### config.mk
export PLATFORM = ihp-sg13g2
export DESIGN_NAME = vedic_mac_accum
export DESIGN_NICKNAME = d
export VERILOG_FILES = /design/src/rtl/vedic_pkg.sv /design/src/rtl/vedic_sat_add.sv /design/src/rtl/vedic_mac_accum.sv
export SDC_FILE = /design/constraint.sdc
export NUM_CORES = 1
export LEC_CHECK = 0
export ABC_AREA = 1
export BUFFER_PORTS_ARGS = -buffer_cell sg13g2_buf_2
export CAP_MARGIN = 20
export CORE_MARGIN = 20
export CORE_UTILIZATION = 60
export DETAILED_ROUTE_END_ITERATION = 8
export PLACE_DENSITY = 0.9
export SYNTH_ARGS = -nofsm -noshare
export SYNTH_HDL_FRONTEND = slang
export SYNTH_HIERARCHICAL = 1
export SYNTH_SLANG_ARGS = --single-unit
### constraint.sdc
create_clock -name clk -period 4.89 [get_ports clk]
set_clock_uncertainty 0.05 [all_clocks]
set_input_delay 0.7335 -clock clk [delete_from_list [all_inputs] [get_ports clk]]
set_output_delay 0.7335 -clock clk [all_outputs]
set_load 0.1 [all_outputs]
### src/rtl/vedic_pkg.sv
// rtl/vedic_pkg.sv - shared widths and state encoding for the Vedic MAC back end
package vedic_pkg;

  localparam int PROD_W_DEF = 8;
  localparam int ACC_W_DEF  = 16;
  localparam int CNT_W_DEF  = 8;

  // Encoding 2'd3 is unused and steers back to IDLE.
  typedef enum logic [1:0] {
    IDLE  = 2'd0,
    ACCUM = 2'd1,
    HOLD  = 2'd2
  } state_t;

endpackage

### src/rtl/vedic_sat_add.sv
// rtl/vedic_sat_add.sv - unsigned accumulator + product add that clips at all-ones
import vedic_pkg::*;

module vedic_sat_add #(
  parameter int ACC_W  = ACC_W_DEF,
  parameter int PROD_W = PROD_W_DEF
) (
  input  logic [ACC_W-1:0]  acc,
  input  logic [PROD_W-1:0] prod,
  output logic [ACC_W-1:0]  sum,
  output logic              overflow
);

  logic [ACC_W:0] wide;

  // One extra carry bit decides whether the true sum fits in ACC_W bits.
  always_comb begin
    wide     = {1'b0, acc} + {{(ACC_W + 1 - PROD_W){1'b0}}, prod};
    overflow = wide[ACC_W];
    sum      = overflow ? '1 : wide[ACC_W-1:0];
  end

endmodule

### src/rtl/vedic_mac_accum.sv
// rtl/vedic_mac_accum.sv - framed saturating accumulator behind the 4x4 Vedic multiplier
import vedic_pkg::*;

module vedic_mac_accum #(
  parameter int PROD_W = PROD_W_DEF,
  parameter int ACC_W  = ACC_W_DEF,
  parameter int CNT_W  = CNT_W_DEF
) (
  input  logic              clk,
  input  logic              rst,
  input  logic              clear,
  input  logic              in_valid,
  output logic              in_ready,
  input  logic [PROD_W-1:0] in_prod,
  input  logic              in_last,
  output logic              out_valid,
  input  logic              out_ready,
  output logic [ACC_W-1:0]  out_acc,
  output logic [CNT_W-1:0]  out_count,
  output logic              out_sat
);

  state_t            state;
  state_t            next_state;
  logic [ACC_W-1:0]  acc;
  logic [CNT_W-1:0]  count;
  logic              sat;

  logic              accept;
  logic              handshake;
  logic              illegal;
  logic [ACC_W-1:0]  base_acc;
  logic [CNT_W-1:0]  base_cnt;
  logic              base_sat;
  logic [ACC_W-1:0]  add_sum;
  logic              add_ovf;

  assign accept    = in_valid && in_ready;
  assign handshake = out_valid && out_ready;
  assign illegal   = (state == state_t'(2'd3));

  // A beat taken in IDLE opens a fresh frame regardless of what the registers hold.
  assign base_acc = (state == IDLE) ? '0 : acc;
  assign base_cnt = (state == IDLE) ? '0 : count;
  assign base_sat = (state == IDLE) ? 1'b0 : sat;

  vedic_sat_add #(
    .ACC_W  (ACC_W),
    .PROD_W (PROD_W)
  ) u_sat_add (
    .acc      (base_acc),
    .prod     (in_prod),
    .sum      (add_sum),
    .overflow (add_ovf)
  );

  // State register; reset and clear both return to IDLE.
  always_ff @(posedge clk) begin
    if (rst) begin
      state <= IDLE;
    end else begin
      state <= next_state;
    end
  end

  // Next-state and handshake outputs; HOLD blocks input until the result is taken.
  always_comb begin
    next_state = state;
    in_ready   = 1'b0;
    out_valid  = 1'b0;
    case (state)
      IDLE: begin
        in_ready = !clear;
        if (in_valid && !clear) begin
          next_state = in_last ? HOLD : ACCUM;
        end
      end
      ACCUM: begin
        in_ready = !clear;
        if (in_valid && !clear && in_last) begin
          next_state = HOLD;
        end
      end
      HOLD: begin
        out_valid = 1'b1;
        if (out_ready) begin
          next_state = IDLE;
        end
      end
      default: next_state = IDLE;
    endcase
    if (clear) begin
      next_state = IDLE;
    end
  end

  // Frame registers: zeroed on any frame end, updated on each accepted beat.
  always_ff @(posedge clk) begin
    if (rst) begin
      acc   <= '0;
      count <= '0;
      sat   <= 1'b0;
    end else if (clear || handshake || illegal) begin
      acc   <= '0;
      count <= '0;
      sat   <= 1'b0;
    end else if (accept) begin
      acc   <= add_sum;
      count <= (base_cnt == '1) ? base_cnt : base_cnt + CNT_W'(1);
      sat   <= base_sat | add_ovf;
    end
  end

  assign out_acc   = acc;
  assign out_count = count;
  assign out_sat   = sat;

endmodule

==> impl_metrics.csv, run 1 <==
group,metric,value,unit
outcome,outcome,"finished clean",
logic_synthesis,ys_types,26,
power_and_ir_drop,p_int,358,uW
logic_synthesis,synth_most_common_cell,"nand2_1",
setup_path,crit_fanout,8,
power_and_ir_drop,p_sw,93.2,uW
timing,whs,0.263,ns
timing,final-hold-violation-count,0,
clocking,postCtsSetupBuffers,0,
setup_path,worstPathRequired,4.92,ns
finish,n_fill_cell,275,
power_and_ir_drop,p_leak,100,nW
detailed_routing,drc,0,
finish,fin_nets,353,
detailed_routing,finalWirelength,6.25,mm
grt,grt_pass1_wl,9.86,mm
clocking,cts_inserted_buffers,5,
power_and_ir_drop,power_density,113,nW/um2
clocking,cts.sinks,27,
setup_path,crit_slowest_cell,"dfrbpq_1",
timing,period_share,50.6,%
placement,port_buffers,40,
timing,tns,0,ns
setup_path,crit_path_end_kind,"register",
finish,drive_above_1_share,17.8,%
grt,grt_pass1_vias,1756,
logic_synthesis,seq_area_frac_synth,39.4,%
logic_synthesis,yosys-top-cells-count,"40 x nand2_1, 37 x inv_1, 35 x a21oi_1",
grt,metal2_usage,17.7,%
timing,slew_violations,0,
floorplanning,ios,41,
setup_path,cp_top_family,"simple AND/OR/NAND/NOR gates",
setup_path,r2r-start,"state[0]$_SDFFE_PP0P_",
detailed_routing,via_per_inst,5.20,
clocking,clock_path_buffers,2,
clocking,clkLatencyLatePin,0.20,ns
setup_path,timing.rr.end,"out_acc[4]$_SDFFE_PP0P_",
floorplanning,dieArea,13200,um2
setup_path,slowest_delay,0.27,ns
grt,grt_use_metal4,0,%
clocking,hold_buffers,0,
finish,final_cell_count_no_fill,338,
detailed_routing,drtIter0Drc,76,
power_and_ir_drop,seq_power_share,68.1,%
setup_path,cp-startpoint,"state[0]$_SDFFE_PP0P_",
hold_path,holdPathEnd,"out_acc[4]$_SDFFE_PP0P_",
clocking,tritoncts,"built",
power_and_ir_drop,power_frac_comb,12.8,%
timing,relSlewSlack,91.2,%
grt,grt_max_degree,9,
detailed_routing,antenna_left,0,
floorplanning,row_count,19,
timing,rsz0062_at_grt,"no",
setup_path,path_cells,"nor2_2 > buf_1 > buf_1 > nor2b_1 > nand2_2 > o21ai_1 > nand2_1 > nand2_2 > nand2_2 > nand2_2 > nand2_2 > nand2_2 > nand2_2 > nand2_2 > nand2_2 > nand2_1 > nand3_1 > nor3_2 > nand2b_2 > buf_1 > nand2_1 > o21ai_1 > a21oi_1",
grt,track_usage,6.77,%
hold_path,hp-class,"register to register",
floorplanning,coreArea,5340,um2
floorplanning,start_util,62.9,%
grt,grt_overflow,0,
timing,max_freq,404,MHz
run,cap_violations,0,
logic_synthesis,ys_top_cells_by_area,"dfrbpq_1 39%, a21oi_1 9.5%, nand2_1 8.6%, o21ai_1 8.6%, inv_1 6.0%",
setup_path,worst-path-stages,23,
logic_synthesis,synth.avg_cell_area,12.8,um2
clocking,cts_resized,0,
hold_path,holdPathStages,2,
clocking,htree_levels,2,
clocking,clockRootBuffer,"buf_4",
logic_synthesis,yosys.area.top_type_share,39.4,%
power_and_ir_drop,p_sw_share,20.6,%
setup_path,cp-start-kind,"register",
finish,synthToLayoutAreaGrowth,19.1,%
grt,grt.busiest_layer,"Metal2",
grt,gr-usage-metal3,10.3,%
floorplanning,die_h,115,um
setup_path,worst-path-buf-inv,3,
timing,setup-violations-final,0,
placement,hpwl,5.08,mm
setup_path,cp.arrival,2.50,ns
detailed_routing,first_pass_iters,4,
timing,min_period,2.48,ns
placement,placedCellCount,332,
finish,postLayoutCoreUtil,74.8,%
placement,gp_congestion,0.484,
timing,drv_fanout,0,
power_and_ir_drop,pwr-share-clk,19.1,%
timing,tightest_slew,0.220,ns
logic_synthesis,synth_area,3360,um2
finish,antenna_cells,0,
setup_path,cp_common_cell,"nand2_2",
setup_path,worstSetupPathType,"register to register",
power_and_ir_drop,ir_drop,0.863,mV
logic_synthesis,synth.largest_area_cell,"dfrbpq_1",
hold_path,hp-start,"out_acc[4]$_SDFFE_PP0P_",
logic_synthesis,synthCells,263,
logic_synthesis,yosysWarnings,4,
setup_path,ff2ff_path_depth,23,
floorplanning,dieWidth,115,um
logic_synthesis,synth_seq_cells,27,
grt,grt_antenna_before_repair,0,
detailed_routing,wire_per_inst,18.5,um
clocking,clk_pin_slew_worst_paths,0.05,ns
logic_synthesis,ys.flop_type,"dfrbpq_1",
detailed_routing,vias,1756,
floorplanning,taps,0,
setup_path,reg2reg_slack,2.41,ns
## registers in the layout, indices dropped and copies added, names as in the netlist
name       count
out_acc       16
out_count      8
state          2
out_sat        1
## cell usage in the layout (no fill, tap or decap), types with 3 or more instances in the layout
master	n
nand3_1	8
nor2b_1	20
nor3_2	3
buf_4	5
xor2_1	6
inv_1	38
dfrbpq_1	27
xnor2_1	8
buf_1	13
nand2_2	9
tiehi	27
nor2_1	15
nand2_1	40
a21oi_1	35
o21ai_1	32
buf_2	40
## metrics by stage
step | power [mW] | cell area [um2] | setup slack (ns)
3_5_place_dp | 0.369 | 3920 | 2.45
4_1_cts | 0.454 | 4000 | 2.44
5_1_grt | 0.467 | 4000 | 2.17
3_3_place_gp | 0.368 | 3920 | 2.54
2_1_floorplan | 0.355 | 3550 | 2.66
6_report | 0.452 | 4000 | 2.41
## area by class of cell
cell class | instances | area, um2 | area share [%]
Clock buffer | 5 | 72.6 | 1.81
Inverter | 37 | 201 | 5.04
Tie cell | 27 | 196 | 4.90
Multi-Input combinational cell | 188 | 1740 | 43.6
Sequential cell | 27 | 1320 | 33.1
Clock inverter | 1 | 5.44 | 0.136
Timing Repair Buffer | 53 | 457 | 11.4
## worst reg2reg max path, delay by kind of cell, from the launching register on
family / cells / stage delay (ns)
flops: 1 / 0.27
buf+inv: 3 / 0.49
compound gates: 3 / 0.29
simple gates: 17 / 1.29
## how the worst max path moves through the flow
stage | to | slack, ns
3_3_place_gp | out_acc[4]$_SDFFE_PP0P_ | 2.54
5_1_grt | out_acc[0]$_SDFFE_PP0P_ | 2.17
2_1_floorplan | out_acc[1]$_SDFFE_PP0P_ | 2.66
3_5_place_dp | out_acc[4]$_SDFFE_PP0P_ | 2.45
4_1_cts | out_acc[4]$_SDFFE_PP0P_ | 2.44
6_report | out_acc[4]$_SDFFE_PP0P_ | 2.41
## cells by family after synthesis
group / after synthesis / synth area share (%)
xor+xnor: 14 / 6.05
simple gates: 106 / 27.4
other cells: 1 / 0.216
buf+inv: 47 / 8.48
flops: 27 / 39.4
compound gates: 68 / 18.5
## power by group through the flow
| stage | Combinational, mW | Sequential [mW] | Clock [mW] |
|---|---|---|---|
| after floorplan | 0.0247 | 0.330 | 0 |
| after global placement | 0.0564 | 0.312 | 0 |
| final | 0.0578 | 0.308 | 0.0862 |
| after CTS | 0.0575 | 0.308 | 0.0888 |
| after global routing | 0.0622 | 0.308 | 0.0969 |
| after detailed placement | 0.0573 | 0.312 | 0 |
## layer usage
metal	wire length, um	up-vias
Metal3	2640	31
Metal4	107	0
Metal1	-	982
Metal5	0	-
Metal2	3500	743
(Power assumes the default switching activity.)
==> run 2, diff against run 1 <==
Settings changed: CORE_UTILIZATION 60 to 56, PLACE_DENSITY 0.9 to 0.84.
Clock period 4.89 ns to 2.4 ns, I/O delays scaled along.
==> run 2 against run 1 <==
Effect of this change: sequential share of layout area fell by 0.12 points; clock power rose by 98%; via count rose by 1.4%; fmax rose by 15%; sequential power rose by 100%; hold slack improved by 0.0042 ns; first-iteration DRC count rose by 49%; critical path depth fell by 2; power rose by 100%; non-clock buffer count rose by 2; largest cell class unchanged.
==> impl_metrics.csv, run 2 (same netlist as run 1, synthesis figures left out) <==
group,metric,value,unit
placement,port_buffers,40,
floorplanning,dieArea,13800,um2
detailed_routing,antenna_left,0,
placement,placedCellCount,334,
detailed_routing,highest_layer,"Metal4",
finish,n_fill_cell,288,
floorplanning,dieWidth,117,um
power_and_ir_drop,p_total,916,uW
floorplanning,ios,41,
timing,final-hold-violation-count,0,
detailed_routing,drtIter0Drc,113,
timing,relSlewSlack,91.3,%
timing,whs,0.267,ns
clocking,clockRootBuffer,"buf_4",
finish,antenna_cells,0,
placement,gp_congestion,0.486,
setup_path,cp.arrival,2.18,ns
setup_path,crit_fanout,8,
clocking,clkLatencyLatePin,0.19,ns
run,cap_violations,0,
power_and_ir_drop,ir_drop,1.92,mV
detailed_routing,drc,0,
clocking,postCtsSetupBuffers,0,
timing,slew_violations,0,
hold_path,holdPathEnd,"out_acc[4]$_SDFFE_PP0P_",
grt,grt_max_degree,9,
setup_path,reg2reg_slack,0.24,ns
clocking,cts_inserted_buffers,5,
timing,max_freq,463,MHz
finish,largest_reg_flops,16,
clocking,htree_levels,2,
floorplanning,taps,0,
placement,pre_cts_slack,0.276,ns
timing,tightest_slew,0.218,ns
timing,tns,0,ns
timing,rsz0062_at_grt,"no",
setup_path,cp-start-kind,"register",
clocking,clock_path_buffers,2,
power_and_ir_drop,power_density,228,nW/um2
floorplanning,row_count,19,
detailed_routing,via_per_inst,5.24,
setup_path,worstPathRequired,2.42,ns
clocking,cts_resized,0,
timing,period_share,89.9,%
finish,postLayoutCoreUtil,72.3,%
grt,grt_pass1_vias,1706,
hold_path,hp-class,"register to register",
grt,track_usage,6.38,%
floorplanning,die_h,117,um
timing,fin_ws,0.241,ns
placement,hpwl,5.19,mm
finish,fin_nets,355,
timing,setup-violations-final,0,
timing,min_period,2.16,ns
floorplanning,start_util,60.5,%
placement,place_area,3940,um2
finish,final_cell_area,4010,um2
finish,drive_above_1_share,17.6,%
clocking,hold_buffers,0,
finish,synthToLayoutAreaGrowth,19.5,%
setup_path,timing.rr.end,"out_acc[4]$_SDFFE_PP0P_",
clocking,tritoncts,"built",
grt,grt_overflow,0,
power_and_ir_drop,p_leak,113,nW
finish,final_cell_count_no_fill,340,
clocking,cts.sinks,27,
finish,layout_common_cells,"40 x nand2_1, 40 x buf_2, 38 x inv_1, 35 x a21oi_1, 32 x o21ai_1",
detailed_routing,wire_per_inst,18.6,um
floorplanning,coreArea,5550,um2
detailed_routing,dr_wl_metal3,2.70,mm
hold_path,hp-start,"out_acc[4]$_SDFFE_PP0P_",
timing,drv_fanout,0,
detailed_routing,first_pass_iters,4,
setup_path,crit_path_end_kind,"register",
outcome,outcome,"finished clean",
detailed_routing,metal4_length,148,um
clocking,clk_pin_slew_worst_paths,0.05,ns
setup_path,worstSetupPathType,"register to register",
hold_path,holdPathStages,2,
detailed_routing,vias,1780,
grt,grt_antenna_before_repair,0,
setup_path,r2r-start,"state[0]$_SDFFE_PP0P_",
detailed_routing,finalWirelength,6.34,mm
detailed_routing,wl_metal2,3.49,mm
grt,grt_pass1_wl,10.1,mm
setup_path,ff2ff_path_depth,21,
run 2: changes by cell type in the layout (fill, tap and decap cells not counted):
cell   delta
buf_1     +2
run 2: how the worst max path moves through the flow:
| stage | startpoint | endpoint | slack, ns | cells past startpoint |
|---|---|---|---|---|
| after floorplan | out_acc[0]$_SDFFE_PP0P_ | out_acc[4]$_SDFFE_PP0P_ | 0.33 | 20 |
| after global placement | state[0]$_SDFFE_PP0P_ | out_acc[4]$_SDFFE_PP0P_ | 0.39 | 21 |
| after detailed placement | state[0]$_SDFFE_PP0P_ | out_acc[4]$_SDFFE_PP0P_ | 0.28 | 21 |
| after CTS | state[0]$_SDFFE_PP0P_ | out_acc[4]$_SDFFE_PP0P_ | 0.26 | 21 |
| after global routing | state[0]$_SDFFE_PP0P_ | out_acc[4]$_SDFFE_PP0P_ | 0.02 | 21 |
| final | state[0]$_SDFFE_PP0P_ | out_acc[4]$_SDFFE_PP0P_ | 0.24 | 21 |
run 2: power breakdown:
group | switching (mW) | total [mW] | internal [mW]
Sequential | 0.00605 | 0.627 | 0.621
Clock | 0.0921 | 0.171 | 0.0784
Combinational | 0.0872 | 0.119 | 0.0314
run 2: worst max-delay path, stage by stage, from the launching register on:
cell and delay [ns]:
dfrbpq_1 0.26, nor2_2 0.11, nor2b_1 0.11, nand2_2 0.08, o21ai_1 0.14, nand2_1 0.09
nand2_2 0.05, nand2_2 0.05, nand2_2 0.05, nand2_2 0.05, nand2_2 0.05, nand2_2 0.05
nand2_2 0.04, nand2_2 0.06, nand2_1 0.04, nand3_1 0.10, nor3_2 0.15, nand2b_2 0.15
buf_1 0.16, nand2_1 0.06, o21ai_1 0.06, a21oi_1 0.06
run 2: cell type report:
class                   count  area (um2)  area share (%)
multi-input cells         188        1740            43.4
flip-flops and latches     27        1320            33.0
repair buffers             55         472            11.8
inverters                  37         201            5.02
tie cells                  27         196            4.88
clock buffers               5        72.6            1.81
clock inverters             1        5.44           0.136
run 2: metal layers:
metal,track usage (%),vias to the layer above
Metal1,-,982
Metal2,16.8,763
Metal5,0,-
Metal3,9.61,35
Metal4,0,0
==> run 3, diff against run 2 <==
Settings changed: BUFFER_PORTS_ARGS -buffer_cell sg13g2_buf_2 to default, CORE_UTILIZATION 56 to 60, DONT_BUFFER_PORTS from default to 1, PLACE_DENSITY 0.84 to 0.81.
==> run 3 against run 2 <==
Effect of this change: global-route usage increased by 0.30 points; first-iteration DRC count decreased by 42%; register-to-register slack improved by 0.02 ns; hold slack got worse by 0.0025 ns; worst setup slack improved by 0.019 ns; sequential power increased by 2%; power decreased by 1.4%; largest cell class unchanged; largest power group unchanged; highest routed layer unchanged.
==> impl_metrics.csv, run 3 (same netlist as run 1, synthesis figures left out) <==
group,metric,value,unit
timing,final-hold-violation-count,0,
clocking,cts.sinks,27,
timing,tightest_slew,0.487,ns
hold_path,hp-start,"rst",
floorplanning,ios,41,
power_and_ir_drop,p_sw,182,uW
setup_path,reg2reg_slack,0.26,ns
detailed_routing,vias,1702,
setup_path,cp-start-kind,"register",
grt,track_usage,6.67,%
clocking,postCtsSetupBuffers,0,
detailed_routing,via_per_inst,5.39,
setup_path,ff2ff_path_depth,21,
floorplanning,taps,0,
finish,drive_above_1_share,6.33,%
placement,placedCellCount,310,
setup_path,crit_fanout,8,
hold_path,holdPathStages,2,
detailed_routing,antenna_left,0,
timing,setup-violations-final,0,
grt,grt_antenna_before_repair,0,
finish,antenna_cells,0,
clocking,clock_path_buffers,2,
power_and_ir_drop,ir_drop,3.85,mV
power_and_ir_drop,power_density,240,nW/um2
power_and_ir_drop,p_sw_share,20.1,%
finish,final_cell_area,3770,um2
floorplanning,coreArea,5340,um2
setup_path,r2r-start,"state[0]$_SDFFE_PP0P_",
floorplanning,start_util,62.9,%
floorplanning,die_h,115,um
clocking,clk_pin_slew_worst_paths,0.05,ns
detailed_routing,finalWirelength,5.91,mm
clocking,hold_buffers,0,
power_and_ir_drop,power_frac_comb,10.4,%
clocking,clockRootBuffer,"buf_4",
finish,postLayoutCoreUtil,70.5,%
clocking,cts_inserted_buffers,5,
setup_path,worstSetupPathType,"register to register",
finish,layout_common_cells,"40 x nand2_1, 38 x inv_1, 35 x a21oi_1, 32 x o21ai_1, 31 x buf_1",
clocking,clkLatencyLatePin,0.19,ns
power_and_ir_drop,p_total,904,uW
timing,drv_fanout,0,
detailed_routing,first_pass_iters,4,
power_and_ir_drop,seq_power_share,70.6,%
grt,grt_pass1_vias,1726,
floorplanning,dieArea,13200,um2
finish,mostFrequentLayoutCell,"nand2_1",
clocking,cts_resized,0,
timing,rsz0062_at_grt,"no",
setup_path,crit_path_end_kind,"register",
timing,whs,0.265,ns
placement,hpwl,4.90,mm
detailed_routing,drc,0,
clocking,tritoncts,"built",
hold_path,hp-class,"input pin to register",
finish,fin_nets,331,
timing,max_freq,467,MHz
floorplanning,row_count,19,
finish,largest_reg_flops,16,
placement,place_area,3690,um2
setup_path,cp.arrival,2.16,ns
power_and_ir_drop,p_leak,115,nW
power_and_ir_drop,pwr-share-clk,19.0,%
run,cap_violations,0,
grt,grt_pass1_wl,9.73,mm
setup_path,worstPathRequired,2.42,ns
placement,gp_congestion,0.486,
timing,tns,0,ns
detailed_routing,drtIter0Drc,66,
timing,slew_violations,0,
clocking,htree_levels,2,
grt,grt_max_degree,9,
placement,port_buffers,0,
floorplanning,dieWidth,115,um
setup_path,timing.rr.end,"out_acc[9]$_SDFFE_PP0P_",
timing,relSlewSlack,80.6,%
detailed_routing,wire_per_inst,18.7,um
power_and_ir_drop,p_int,722,uW
hold_path,holdPathEnd,"state[0]$_SDFFE_PP0P_",
timing,period_share,89.2,%
finish,synthToLayoutAreaGrowth,12.2,%
timing,min_period,2.14,ns
timing,fin_ws,0.260,ns
grt,grt_overflow,0,
outcome,outcome,"finished clean",
finish,final_cell_count_no_fill,316,
placement,pre_cts_slack,0.303,ns
-- run 3: changes by cell type in the layout (fill, tap and decap cells not counted), sizes merged --
cell | previous run | this run
buf | 60 | 36
-- run 3: worst max path at each step --
stage	start	end	slack (ns)	cells past startpoint
after floorplan	out_acc[0]$_SDFFE_PP0P_	out_acc[4]$_SDFFE_PP0P_	0.33	20
after global placement	state[0]$_SDFFE_PP0P_	out_acc[13]$_SDFFE_PP0P_	0.41	21
after detailed placement	state[0]$_SDFFE_PP0P_	out_acc[9]$_SDFFE_PP0P_	0.30	21
after CTS	state[0]$_SDFFE_PP0P_	out_acc[9]$_SDFFE_PP0P_	0.28	21
after global routing	state[0]$_SDFFE_PP0P_	out_acc[9]$_SDFFE_PP0P_	0.01	21
final	state[0]$_SDFFE_PP0P_	out_acc[9]$_SDFFE_PP0P_	0.26	21
-- run 3: power by group through the flow --
| stage | registers, mW | logic (mW) | clock network, mW |
|---|---|---|---|
| after detailed placement | 0.647 | 0.0935 | 0 |
| after CTS | 0.638 | 0.0940 | 0.179 |
| after global routing | 0.638 | 0.103 | 0.193 |
| after global placement | 0.646 | 0.0935 | 0 |
| final | 0.638 | 0.0943 | 0.172 |
| after floorplan | 0.673 | 0.0503 | 0 |
-- run 3: layout make-up --
class | instances | area (um2)
multi-input combinational | 188 | 1740
fill | 266 | 1580
sequential | 27 | 1320
timing repair buffer | 31 | 225
inverter | 37 | 201
tie | 27 | 196
clock buffer | 5 | 72.6
clock inverter | 1 | 5.44
-- run 3: layer usage --
metal	GRT usage, %	vias to the layer above	routed length, um
Metal4	0.0750	0	119
Metal5	0	-	0
Metal3	11.0	27	2720
Metal1	-	933	-
Metal2	16.2	742	3070
-- run 3: critical path, stage by stage (launching register included) --
cell and delay (ns):
dfrbpq_1 0.26, nor2_2 0.11, nor2b_1 0.11, nand2_2 0.08, o21ai_1 0.14, nand2_1 0.09, nand2_2 0.05, nand2_2 0.05
nand2_2 0.05, nand2_2 0.05, nand2_2 0.05, nand2_2 0.05, nand2_2 0.04, nand2_2 0.06, nand2_1 0.04, nand3_1 0.10
nor3_2 0.15, nand2b_2 0.13, buf_1 0.17, o21ai_1 0.08, inv_1 0.05, a21oi_1 0.06
